[config.mk]
export PLATFORM = ihp-sg13g2
export DESIGN_NAME = pc_sequencer
export DESIGN_NICKNAME = d
export VERILOG_FILES = /design/src/rtl/cpu_pkg.sv /design/src/rtl/ras_stack.sv /design/src/rtl/pc_sequencer.sv
export SDC_FILE = /design/constraint.sdc
export NUM_CORES = 1
export LEC_CHECK = 0
export ABC_AREA = 1
export BUFFER_PORTS_ARGS = -buffer_cell sg13g2_buf_2
export CORE_MARGIN = 20
export CORE_UTILIZATION = 25
export DETAILED_ROUTE_END_ITERATION = 7
export PLACE_DENSITY = 0.48
export SETUP_SLACK_MARGIN = 0.3
export SYNTH_ARGS = -nofsm -noshare
export SYNTH_HDL_FRONTEND = slang
export SYNTH_SLANG_ARGS = --single-unit
[constraint.sdc]
create_clock -name CLK -period 3.48 [get_ports CLK]
set_input_delay 0.522 -clock CLK [delete_from_list [all_inputs] [get_ports CLK]]
set_output_delay 0.522 -clock CLK [all_outputs]
set_load 0.1 [all_outputs]
[src/rtl/cpu_pkg.sv]
// Shared CPU definitions: opcode constants and the next-PC source select.
package cpu_pkg;

  localparam logic [7:0] OP_JUMP = 8'h06;
  localparam logic [7:0] OP_BEQ  = 8'h07;
  localparam logic [7:0] OP_BNE  = 8'h11;
  localparam logic [7:0] OP_CALL = 8'h12;
  localparam logic [7:0] OP_RET  = 8'h13;

  typedef enum logic [1:0] {
    SEQ,
    TGT,
    RAS
  } pc_src_e;

endpackage

[src/rtl/ras_stack.sv]
// Circular return-address stack; a push into a full stack overwrites the oldest entry.
module ras_stack #(
  parameter int RAS_DEPTH = 4,
  parameter int ADDR_W    = 32
) (
  input  logic              CLK,
  input  logic              RESET,
  input  logic              push,
  input  logic              pop,
  input  logic [ADDR_W-1:0] push_data,
  output logic [ADDR_W-1:0] top,
  output logic              empty,
  output logic              ovf_pulse,
  output logic              unf_pulse
);

  localparam int PTR_W = $clog2(RAS_DEPTH);
  localparam int CNT_W = $clog2(RAS_DEPTH + 1);

  logic [ADDR_W-1:0] mem_reg [RAS_DEPTH];
  logic [PTR_W-1:0]  wp_reg;
  logic [CNT_W-1:0]  cnt_reg;
  logic              full;
  logic [PTR_W-1:0]  top_idx;

  assign full      = (cnt_reg == CNT_W'(RAS_DEPTH));
  assign empty     = (cnt_reg == '0);
  assign top_idx   = wp_reg - PTR_W'(1);
  assign top       = mem_reg[top_idx];
  assign ovf_pulse = push & full;
  assign unf_pulse = pop & empty;

  // Pointer wraps naturally because RAS_DEPTH is a power of two.
  always_ff @(posedge CLK) begin
    if (RESET) begin
      wp_reg  <= '0;
      cnt_reg <= '0;
    end else if (push) begin
      wp_reg <= wp_reg + PTR_W'(1);
      if (!full) cnt_reg <= cnt_reg + CNT_W'(1);
    end else if (pop && !empty) begin
      wp_reg  <= top_idx;
      cnt_reg <= cnt_reg - CNT_W'(1);
    end
  end

  always_ff @(posedge CLK) begin
    if (push) mem_reg[wp_reg] <= push_data;
  end

endmodule

[src/rtl/pc_sequencer.sv]
// Program counter with relative branches/jumps, CALL/RET via a return-address stack,
// and stalling on instruction or data memory busy-wait.
module pc_sequencer
  import cpu_pkg::*;
#(
  parameter int ADDR_W      = 32,
  parameter int OFFSET_W    = 8,
  parameter int INSTR_BYTES = 4,
  parameter int RAS_DEPTH   = 4
) (
  input  logic                CLK,
  input  logic                RESET,
  input  logic                IBUSYWAIT,
  input  logic                DBUSYWAIT,
  input  logic                JMP,
  input  logic                BEQ,
  input  logic                BNE,
  input  logic                CALL,
  input  logic                RET,
  input  logic                ZERO,
  input  logic [OFFSET_W-1:0] OFFSET,
  output logic [ADDR_W-1:0]   PC,
  output logic [ADDR_W-1:0]   NXTPC,
  output logic                STALL,
  output logic                RAS_OVF,
  output logic                RAS_UNF
);

  localparam int SHIFT = $clog2(INSTR_BYTES);

  logic [ADDR_W-1:0] pc_reg;
  logic [ADDR_W-1:0] pc_next;
  logic [ADDR_W-1:0] nxtpc;
  logic [ADDR_W-1:0] off_ext;
  logic [ADDR_W-1:0] target;
  logic [ADDR_W-1:0] ras_top;
  logic              ras_empty;
  logic              ras_push;
  logic              ras_pop;
  logic              ras_ovf_pulse;
  logic              ras_unf_pulse;
  logic              advance;
  logic              ovf_reg;
  logic              unf_reg;
  pc_src_e           pc_src;

  assign nxtpc   = pc_reg + ADDR_W'(INSTR_BYTES);
  assign off_ext = ADDR_W'($signed(OFFSET));
  assign target  = nxtpc + (off_ext << SHIFT);
  assign STALL   = IBUSYWAIT | DBUSYWAIT;
  assign advance = ~STALL;

  // RET outranks CALL, so a simultaneous CALL+RET never pushes.
  assign ras_pop  = RET & advance;
  assign ras_push = CALL & ~RET & advance;

  always_comb begin
    pc_src = SEQ;
    if (RET)              pc_src = ras_empty ? SEQ : RAS;
    else if (CALL || JMP) pc_src = TGT;
    else if (BEQ)         pc_src = ZERO ? TGT : SEQ;
    else if (BNE)         pc_src = ZERO ? SEQ : TGT;
  end

  always_comb begin
    case (pc_src)
      TGT:     pc_next = target;
      RAS:     pc_next = ras_top;
      default: pc_next = nxtpc;
    endcase
  end

  always_ff @(posedge CLK) begin
    if (RESET) begin
      pc_reg  <= '0;
      ovf_reg <= 1'b0;
      unf_reg <= 1'b0;
    end else if (advance) begin
      pc_reg  <= pc_next;
      ovf_reg <= ovf_reg | ras_ovf_pulse;
      unf_reg <= unf_reg | ras_unf_pulse;
    end
  end

  ras_stack #(
    .RAS_DEPTH(RAS_DEPTH),
    .ADDR_W   (ADDR_W)
  ) u_ras (
    .CLK      (CLK),
    .RESET    (RESET),
    .push     (ras_push),
    .pop      (ras_pop),
    .push_data(nxtpc),
    .top      (ras_top),
    .empty    (ras_empty),
    .ovf_pulse(ras_ovf_pulse),
    .unf_pulse(ras_unf_pulse)
  );

  assign PC      = pc_reg;
  assign NXTPC   = nxtpc;
  assign RAS_OVF = ovf_reg;
  assign RAS_UNF = unf_reg;

endmodule

# [Word-level counts from Yosys, hierarchy flattened]
# Memories as Yosys holds them, arrays and structs flattened.
# Index checks and enable logic that the tools add are counted.
[classes] reduce_logical=6 n_mux=15 n_eq_ne=4 addsub=6 n_bitwise=10
[ops] op="$pmux 32 s2" n=1
[ops] op="$add 32x3->32 const B" n=1
[ops] op="$add 32x32->32" n=1
[ops] op="$mux 3" n=3
[ops] op="$mux 2" n=4
[ops] op="$mux 1" n=7
[ops] op="$and 1x1->1" n=5
[ops] op="$add 3x1->3 const B" n=1
[ops] op="$eq 3x3->1 const B" n=1
[ops] op="$logic_not 3->1" n=1
[ops] op="$or 1x1->1" n=3
[ops] op="$sub 3x1->3 const B" n=1
[ops] op="$add 2x1->2 const B" n=1
[ops] op="$eq 2x1->1 const B" n=1
[ops] op="$eq 2x2->1 const B" n=1
[ops] op="$ne 2x2->1 const B" n=1
[ops] op="$not 1->1" n=2
[ops] op="$reduce_and 2->1" n=1
[ops] op="$reduce_bool 2->1" n=1
[ops] op="$sub 2x1->2 const B" n=1
[ops] op="$logic_and 1x1->1" n=1
[ops] op="$logic_not 1->1" n=1
[ops] op="$logic_or 1x1->1" n=1
[totals] wordCells=47 ram_bits=128 inputBits=18 register_bits=39 output_inout_bits=67 mem_count=1
[mem_list] memory="u_ras.mem_reg" depth=4 width=32 read_ports=1 rd_clocked_by_memory_dff=0 wr=1 line_no="ras_stack.sv:20" source="logic [ADDR_W-1:0] mem_reg [RAS_DEPTH];"

# [Logic depth before layout (Yosys ltp)]
# Gate-level depths: netlist (run 1).
[depth] depth_word=7 mapped_depth=33 depth_no_buf=32

# [Modules after synthesis]
# Synthesis (run 1) repeated with hierarchy kept, for this count alone.
[hier_totals] hier_cells=1091 hier_area_um2=16788.0
[by_module_without_submodules] mod="ras_stack" cells_per_inst=610 n_inst=1 area_per_inst_um2=10746.1 seq_area_each_um2=6515.5
[by_module_without_submodules] mod="pc_sequencer" cells_per_inst=481 n_inst=1 area_per_inst_um2=6041.9 seq_area_each_um2=1665.6

# [Worst setup path before layout (run 1)]
# Ideal clock, no wire load.
[synth_timing] path_type="register to register" startpoint="register pc_reg[3], in the netlist PC[3]" endpoint="register pc_reg[31], in the netlist PC[31]" setup_slack_ps=-421 period_less_slack_ps=3901 stages_incl_launch_ff=28 path_buffers=0 arrival_time_ps=3773 required_time_ps=3352 path_cell_list="dfrbpq_1 > nand3_1 > nor2_2 > nand3_1 > nand3b_1 > nor2_2 > nand2_2 > nor2_2 > nand2_2 > nor2_2 > nand4_1 > nor4_2 > nand2_2 > nor3_2 > nand3_1 > nor2_2 > nand2_2 > nor2_1 > inv_2 > nor2_2 > inv_2 > nor2_1 > xor2_1 > xnor2_1 > inv_1 > nand2_1 > nand3_1 > a21oi_1"
[synth_via] elab_chain_cells=3
[synth_rtl] item="start: declaration" line_no="pc_sequencer.sv:31" source="logic [ADDR_W-1:0] pc_reg;"
[synth_rtl] item="start signal: assignment" line_no="pc_sequencer.sv:79" source="pc_reg <= pc_next;"
[synth_rtl] item="$add 32x3->32 (*)" line_no="pc_sequencer.sv:47" source="assign nxtpc = pc_reg + ADDR_W'(INSTR_BYTES);"
[synth_rtl] item="named net NXTPC[31]" line_no="pc_sequencer.sv:23" source="output logic [ADDR_W-1:0] NXTPC,"
[synth_rtl] item="$add 32x32->32" line_no="pc_sequencer.sv:49" source="assign target = nxtpc + (off_ext << SHIFT);"
[synth_rtl] item="$pmux 32 s2 (*)" line_no="pc_sequencer.sv:66" source="case (pc_src)"
# Mark *: on every way through the listed nets, which the timed path passes. The rest lies on a longest branch.
# A chain may end at the register's enable or synchronous reset.

# [Final worst setup path (run 1)]
[layout_timing] startpoint="register pc_reg[3], in the netlist PC[3]" endpoint="output NXTPC[31]"
[layout_via] elab_chain_cells=1
[layout_rtl] item="$add 32x3->32" line_no="pc_sequencer.sv:47"
[layout_rtl] item="end: declaration" line_no="pc_sequencer.sv:23"
# Every way passes these cells.

==> impl_metrics.yaml, run 1 <==
sta:
  fmaxAchievable_mhz: 280
  fin_tns_setup_ns: -0.369
  drv_fanout: 1
  rsz0062_at_grt: "true"
  min_period_ns: 3.57
  slew_headroom: 0.736
  setup_viol: 6
  fin_crit_sh: 1.03
  finalHoldViolations: 0
  hold_ws_ns: 0.287
  setup_slack_ns: -0.0876
  worstMarginPinSlew_ns: 0.663
  skew_ns: 0.00696
  maxSlewViolCount: 0
clock_tree:
  cts_sinks: 167
  htree_levels: 5
  cts_buffers: 49
  clockBufferDepth: 3
  clk_latency_ns: 0.38
  ctsHoldBuffers: 0
  clkSlewWorstSetupHoldPaths_ns: 0.03
  ctsRootBufferMaster: "buf_8"
  cts_tree: "built"
synthesis:
  ys_seq_elements: 167
  synth.most_common_cell: "a21oi_1"
  synthMuxAreaShare: 0
  synth_area_leaders: "dfrbpq_1, a21oi_1, nor2_1"
  synth_flop_cell: "dfrbpq_1"
  synth-simple-area-share: 0.190
  synth-xor-area-share: 0.0301
  synth_comb_area_leader: "compound AO/OA/AOI/OAI gates"
  synth_compound_area_frac: 0.214
  syn_area_per_cell_um2: 14.7
  netlist_instances: 1115
  synth_commonest_cells: "a21oi_1, nor2_1, dfrbpq_1, nand2_1, inv_1"
  yosysSeqAreaShare: 0.499
  ys_types: 27
  synth_top_area_frac: 0.499
  synth_top_area_cell: "dfrbpq_1"
  syn_area_mm2: 0.0164
  yosys_warnings: 1
floorplanning:
  io_pins: 85
  fp.dieW_um: 296
  n_tap_cell: 0
  start_util: 0.253
  core-area_mm2: 0.0648
  fp-row-count: 67
  die_h_um: 296
  die_area_mm2: 0.0876
global_routing:
  grt_use_total: 0.0605
  grt_max_degree: 17
  globalRouteOverflowTotal: 0
  antenna_found_initial: 0
  grt_pass1_wl_um: 61300
  grt_pass1_vias: 8910
worst_setup_path:
  arrival_ns: 3.05
  critPathMaxFanout: 3
  worstPathRequired_ns: 2.96
  ff2ff_setup_slack_ns: -0.08
  cp-start-kind: "flop"
  timing.rr.end: "PC[28]"
  ff2ff_path_depth: 37
  end_kind: "output pin"
  rr_startpoint: "PC[3]"
  critical_path_class: "flop to output pin"
min_path:
  hold_class: "flop to flop"
  worstHoldPathCells: 2
  whs_endpoint: "RAS_UNF"
  min_from: "RAS_UNF"
layout:
  fillers: 4278
  register_area_mm2: 0.00819
  multiInputGateArea_mm2: 0.00728
  syn2layout_area_growth_pct: 34.6
  largest_reg_flops: 128
  final_layout_size_suffix_gt1_frac: 0.161
  diodes: 0
  final_util: 0.340
  nets: 1581
pwr:
  max-vdd-ir-drop_v: 0.00356
  p_leak_nw: 2790
  power_density_mw_per_mm2: 266
  p_total_mw: 5.88
drt:
  vias_per_cell: 5.65
  drt_iter0_drc: 327
  routedWlPerCell_um: 26.2
  vias: 8870
  antenna_left: 0
  wl_um: 41100
  drc: 0
  drt-pass1-iter-count: 5
placement:
  place.gp.congestion: 0.525
  dpl.hpwl_um: 30600
  portBuffers: 84
status:
  violations: "max-fanout violations, negative setup slack"
  outcome: "finished, violations left"
job:
  maxCapViolCount: 0
[timing repair]
action / in CTS / in global routing
setup buffers: 63 / 47
setup endpoints to repair: 21 / 47
resized for setup: 58 / 78
pin swaps: 19 / 38
[cell type report]
type,count,share of cell area
clock buffer,50,0.0685
clock inverter,7,0.00173
inverter,106,0.0307
multi-input combinational,770,0.330
sequential,167,0.371
tie,167,0.0549
timing repair buffer,302,0.143
[cell usage in the layout (no fill, tap or decap), drive strengths merged]
cell type / instances
buf: 352
nor2: 179
a21oi: 176
tiehi: 167
dfrbpq: 167
nand2: 143
inv: 113
a22oi: 66
o21ai: 54
a221oi: 48
xnor2: 32
nand3: 28
nor2b: 11
nand3b: 10
nand2b: 7
nor3: 5
nand4: 4
xor2: 2
and2: 2
nor4: 2
and3: 1
[kinds of logic after synthesis]
logic type / after synthesis
other: 1
buffers and inverters: 177
DFF: 167
AOI/OAI and AO/OA: 344
xor gates and xnor gates: 34
and+or+nand+nor: 392
[worst max-delay path, cell delays in order (launching register included)]
cell	delay (ns)
dfrbpq_2	0.18
nand3_1	0.13
nor2_2	0.11
nand3_1	0.14
nand3b_1	0.18
nor2_2	0.10
nand2_2	0.07
nor2_2	0.07
nand2_2	0.10
nor2_2	0.08
nand4_1	0.14
nor4_2	0.17
nand2_2	0.10
nor3_2	0.10
nand3_1	0.16
nor2_2	0.11
nand2_2	0.10
nor2_2	0.07
inv_2	0.04
nor2_2	0.05
inv_2	0.05
nor2_2	0.07
xor2_1	0.21
buf_16	0.14
[power breakdown]
| group | switching (mW) | total (mW) | internal, mW |
|---|---|---|---|
| registers | 0.0899 | 3.04 | 2.95 |
| clock network | 0.662 | 2.04 | 1.37 |
| logic | 0.532 | 0.803 | 0.270 |
[metrics by stage]
stage,cell area [um^2],setup slack (ns),cells
after global routing,22100,-0.451,1569
after global placement,19000,0.163,1402
final,22100,-0.0876,1569
after floorplan,17600,-0.223,1281
after CTS,21300,-0.212,1522
after detailed placement,19000,0.120,1402
[worst max path at each step]
| stage | cells past startpoint | end | slack [ns] | from |
|---|---|---|---|---|
| global placement | 23 | NXTPC[31] | 0.16 | PC[2] |
| CTS | 23 | NXTPC[31] | -0.21 | PC[4] |
| global route | 23 | NXTPC[31] | -0.45 | PC[2] |
| floorplan | 27 | PC[31] | -0.22 | PC[3] |
| detailed placement | 23 | NXTPC[31] | 0.12 | PC[2] |
| finish | 23 | NXTPC[31] | -0.09 | PC[3] |
[per-layer routing]
layer   vias up  GRT usage  wire length, um
Metal5        -          0                0
Metal4        0    0.00151              937
Metal3      139      0.106            19400
Metal2     4062      0.137            20800
Metal1     4669          -                -
Power figures use the tool's default switching activity.
==> inputs of run 2 (changes only) <==
--- a/config.mk
+++ b/config.mk
@@ -7,8 +7,8 @@
 export LEC_CHECK = 0
 export ABC_AREA = 1
 export BUFFER_PORTS_ARGS = -buffer_cell sg13g2_buf_2
-export CORE_MARGIN = 20
 export CORE_UTILIZATION = 25
+export CTS_CLUSTER_DIAMETER = 120
 export DETAILED_ROUTE_END_ITERATION = 7
 export PLACE_DENSITY = 0.48
 export SETUP_SLACK_MARGIN = 0.3
==> impl_metrics.yaml, run 2 (same netlist as run 1, synthesis figures left out) <==
status:
  outcome: "finished, violations left"
  violations: "max-fanout violations, negative setup slack"
sta:
  min_period_ns: 3.64
  worstMarginPinSlew_ns: 0.514
  rsz0062_at_grt: "true"
  drv_fanout: 1
  fin_crit_sh: 1.05
  fmaxAchievable_mhz: 274
  setup_slack_ns: -0.165
  setup_viol: 11
  finalHoldViolations: 0
  maxSlewViolCount: 0
  slew_headroom: 0.795
  skew_ns: 0.00751
drt:
  wl_metal4_um: 971
  wirelength_metal2_um: 21200
  wl_um: 41500
  top_layer: "Metal4"
  drt_iter0_drc: 421
  drc: 0
  wl_metal3_um: 19300
  drt-pass1-iter-count: 5
  routedWlPerCell_um: 25.8
  vias: 9088
  vias_per_cell: 5.66
  antenna_left: 0
placement:
  portBuffers: 84
  dpl.hpwl_um: 30600
  dpl_cell_area_mm2: 0.0190
  place.gp.congestion: 0.505
global_routing:
  globalRouteOverflowTotal: 0
  antenna_found_initial: 0
  grt_max_degree: 17
  grt_use_total: 0.0638
  grt_pass1_vias: 9266
  grt_pass1_wl_um: 62800
worst_setup_path:
  critPathMaxFanout: 3
  cp_slowest_stage_delay_ns: 0.18
  startpoint: "PC[4]"
  arrival_ns: 3.88
  rr_startpoint: "PC[4]"
  cp_slowest_cell: "dfrbpq_2"
  cp-start-kind: "flop"
  worstPathRequired_ns: 3.71
  critical_path_class: "flop to flop"
  path_common_cell: "buf_1"
  end_kind: "flop"
min_path:
  hold_class: "flop to flop"
  min_from: "u_ras.mem_reg[0][6]"
floorplanning:
  start_util: 0.253
  core-area_mm2: 0.0647
  die_h_um: 291
  io_pins: 85
  fp-row-count: 67
  fp.dieW_um: 291
  die_area_mm2: 0.0847
  n_tap_cell: 0
clock_tree:
  htree_levels: 5
  clkSlewWorstSetupHoldPaths_ns: 0.03
  ctsRootBufferMaster: "buf_8"
  ctsHoldBuffers: 0
  clk_latency_ns: 0.37
  cts_sinks: 167
  cts_buffers: 49
  cts_tree: "built"
  clockBufferDepth: 3
pwr:
  p_sw_mw: 1.30
  p_total_mw: 5.90
  p_sw_frac: 0.220
  p_comb_frac: 0.139
  p_leak_nw: 2770
  power.internal_mw: 4.60
  power_density_mw_per_mm2: 265
  p_seq_frac: 0.515
  max-vdd-ir-drop_v: 0.00433
  clkPwrFrac: 0.346
layout:
  final_layout_size_suffix_gt1_frac: 0.163
  largest_reg_flops: 128
  design_area_mm2: 0.0222
  nets: 1618
  syn2layout_area_growth_pct: 35.7
  final_cell_mix: "buf_1, tiehi, nor2_1"
  fillers: 4261
  diodes: 0
  layout_commonest_cell: "buf_1"
job:
  maxCapViolCount: 0
==> run 2: area by class of cell <==
type	count	area, um^2	area share
tie cells	167	1210	0.0545
multi-input cells	770	7310	0.329
clock buffers	50	1510	0.0680
clock inverters	7	38.1	0.00171
repair buffers	339	3330	0.150
flip-flops and latches	167	8190	0.368
inverters	106	650	0.0292
==> run 2: power groups by stage <==
stage | sequential (mW) | clock [mW] | combinational (mW)
finish | 3.04 | 2.04 | 0.820
global route | 3.06 | 2.16 | 0.902
CTS | 3.04 | 2.07 | 0.775
detailed placement | 3.06 | 0 | 0.722
global placement | 3.06 | 0 | 0.719
floorplan | 3.12 | 0 | 0.441
==> run 2: path summary, 6_finish.rpt <==
check	endpoint	slack, ns	cells after the start
worst min register to register	u_ras.mem_reg[0][6]	0.29	2
worst max register to register	PC[11]	-0.16	45
worst max-delay path	PC[11]	-0.16	45
worst min-delay path	u_ras.mem_reg[0][6]	0.29	2
==> run 2: repair_timing <==
item,4_1_cts,5_1_grt
endpoints found under the setup margin,16,43
gates resized for setup,61,65
setup buffers,105,41
endpoints found under the hold margin,0,0
pin swaps,25,35
==> run 2: worst max-delay path, delay by kind of cell (launching register included) <==
kind | cells | cell delay (ns)
compound gates | 3 | 0.26
buf+inv | 34 | 2.23
simple gates | 7 | 0.71
flops | 1 | 0.18
xor+xnor | 1 | 0.11
==> run 2: stage by stage <==
stage | std cells | utilization | setup WS (ns) | hold slack (ns) | TNS (ns)
floorplan | 1281 | - | -0.223 | 0.268 | -0.788
global placement | 1403 | 0.294 | 0.174 | 0.279 | 0
detailed placement | 1403 | 0.294 | 0.159 | 0.282 | 0
CTS | 1565 | 0.334 | -0.171 | 0.292 | -0.413
global route | 1606 | 0.344 | -0.476 | 0.305 | -7.76
finish | 1606 | 0.344 | -0.165 | 0.291 | -0.582
==> run 2: routing by layer <==
metal	track usage	vias up
Metal3	0.111	174
Metal1	-	4750
Metal2	0.147	4164
Metal4	0.000606	0
Metal5	0	-
==> inputs of run 3 (changes only) <==
--- a/config.mk
+++ b/config.mk
@@ -7,10 +7,12 @@
 export LEC_CHECK = 0
 export ABC_AREA = 1
 export BUFFER_PORTS_ARGS = -buffer_cell sg13g2_buf_2
+export CELL_PAD_IN_SITES_DETAIL_PLACEMENT = 0
+export CELL_PAD_IN_SITES_GLOBAL_PLACEMENT = 1
 export CORE_UTILIZATION = 25
 export CTS_CLUSTER_DIAMETER = 120
 export DETAILED_ROUTE_END_ITERATION = 7
-export PLACE_DENSITY = 0.48
+export PLACE_DENSITY = 0.56
 export SETUP_SLACK_MARGIN = 0.3
 export SYNTH_ARGS = -nofsm -noshare
 export SYNTH_HDL_FRONTEND = slang
==> impl_metrics.yaml, run 3 (same netlist as run 1, synthesis figures left out) <==
layout:
  design_area_mm2: 0.0216
  final_cell_mix: "tiehi, a21oi_1, dfrbpq_1"
  largest_reg_flops: 128
  diodes: 0
  nets: 1554
  syn2layout_area_growth_pct: 32.0
  final_util: 0.335
  final_layout_size_suffix_gt1_frac: 0.165
global_routing:
  antenna_found_initial: 0
  grt_pass1_vias: 8989
  grt_use_total: 0.0630
  globalRouteOverflowTotal: 0
  grt_pass1_wl_um: 61800
  grt_max_degree: 17
pwr:
  p_total_mw: 5.85
  p_leak_nw: 2800
  power_density_mw_per_mm2: 270
  max-vdd-ir-drop_v: 0.00443
sta:
  setup_viol: 4
  min_period_ns: 3.55
  finalHoldViolations: 0
  fmaxAchievable_mhz: 282
  drv_fanout: 1
  setup_slack_ns: -0.0721
  skew_ns: 0.00683
  maxSlewViolCount: 0
  hold_ws_ns: 0.282
  worstMarginPinSlew_ns: 0.523
  rsz0062_at_grt: "true"
  fin_crit_sh: 1.02
  fin_tns_setup_ns: -0.137
  slew_headroom: 0.791
status:
  outcome: "finished, violations left"
  violations: "max-fanout violations, negative setup slack"
drt:
  routedWlPerCell_um: 26.4
  drt-pass1-iter-count: 4
  vias: 8684
  antenna_left: 0
  drt_iter0_drc: 391
  drc: 0
  vias_per_cell: 5.64
  wl_um: 40700
clock_tree:
  clockBufferDepth: 3
  htree_levels: 5
  clk_latency_ns: 0.37
  cts_sinks: 167
  cts_tree: "built"
  clkSlewWorstSetupHoldPaths_ns: 0.03
  ctsHoldBuffers: 0
  ctsRootBufferMaster: "buf_8"
  cts_buffers: 49
placement:
  dpl.hpwl_um: 31500
  dpl_cell_area_mm2: 0.0190
  place.gp.congestion: 0.476
  portBuffers: 84
floorplanning:
  start_util: 0.253
  n_tap_cell: 0
  io_pins: 85
  fp-row-count: 67
  die_area_mm2: 0.0847
  die_h_um: 291
  core-area_mm2: 0.0647
  fp.dieW_um: 291
worst_setup_path:
  critical_path_class: "flop to output pin"
  worstPathRequired_ns: 2.96
  cp-start-kind: "flop"
  critPathMaxFanout: 3
  end_kind: "output pin"
  arrival_ns: 3.03
job:
  maxCapViolCount: 0
min_path:
  hold_class: "flop to flop"
-- run 3: cell count changes in the layout (fill, tap and decap cells not counted), sizes merged --
cell  previous run  this run
buf            389       324
-- run 3: through the flow --
step                      cells  worst slack (ns)
after floorplan            1281            -0.223
after global placement     1404             0.115
after detailed placement   1404            0.0881
after CTS                  1501            -0.249
after global routing       1541            -0.404
final                      1541           -0.0721
-- run 3: worst max-delay path: stages (launching register included) --
cell and delay, ns:
dfrbpq_2 0.19, nand3_1 0.12, nor2_2 0.09, nand3_1 0.12, nand3b_1 0.18, nor2_2 0.09
nand2_2 0.07, nor2_2 0.08, nand2_2 0.07, nor2_2 0.08, nand4_1 0.22, nor4_2 0.19
nand2_2 0.10, nor3_2 0.12, nand3_1 0.10, buf_4 0.10, nor2_2 0.06, nand2_2 0.08
nor2_2 0.07, inv_2 0.04, nor2_2 0.05, inv_2 0.05, nor2_2 0.06, xor2_1 0.21
buf_16 0.14
-- run 3: final cells by class --
type	instances	area, um^2
Fill cell	4323	43000
Multi-Input combinational cell	770	7310
Sequential cell	167	8190
Clock buffer	49	1500
Tie cell	167	1210
Inverter	106	622
Timing Repair Buffer	275	2770
Clock inverter	7	38.1
-- run 3: path summary, 6_finish.rpt --
check	from	endpoint	slack, ns	depth (start not counted)
worst min-delay path	RAS_UNF	RAS_UNF	0.28	2
worst min register to register	RAS_UNF	RAS_UNF	0.28	2
worst max register to register	PC[2]	PC[30]	-0.03	37
worst max-delay path	PC[2]	NXTPC[31]	-0.07	24
-- run 3: what timing repair did --
item                                    CTS  global route
pin swaps                                19            33
gates resized for setup                  34            75
setup buffers                            41            40
endpoints found under the setup margin   21            32
-- run 3: per-layer routing --
layer   share of wire  wire length (um)  track usage
Metal2           0.52             21300        0.147
Metal3           0.46             18800        0.108
Metal4          0.014               558     0.000707
Metal5              0                 0            0
-- run 3: where the power goes --
part / total, mW / internal [mW] / switching [mW]
Combinational: 0.776 / 0.252 / 0.524
Clock: 2.03 / 1.37 / 0.663
Sequential: 3.04 / 2.95 / 0.0927
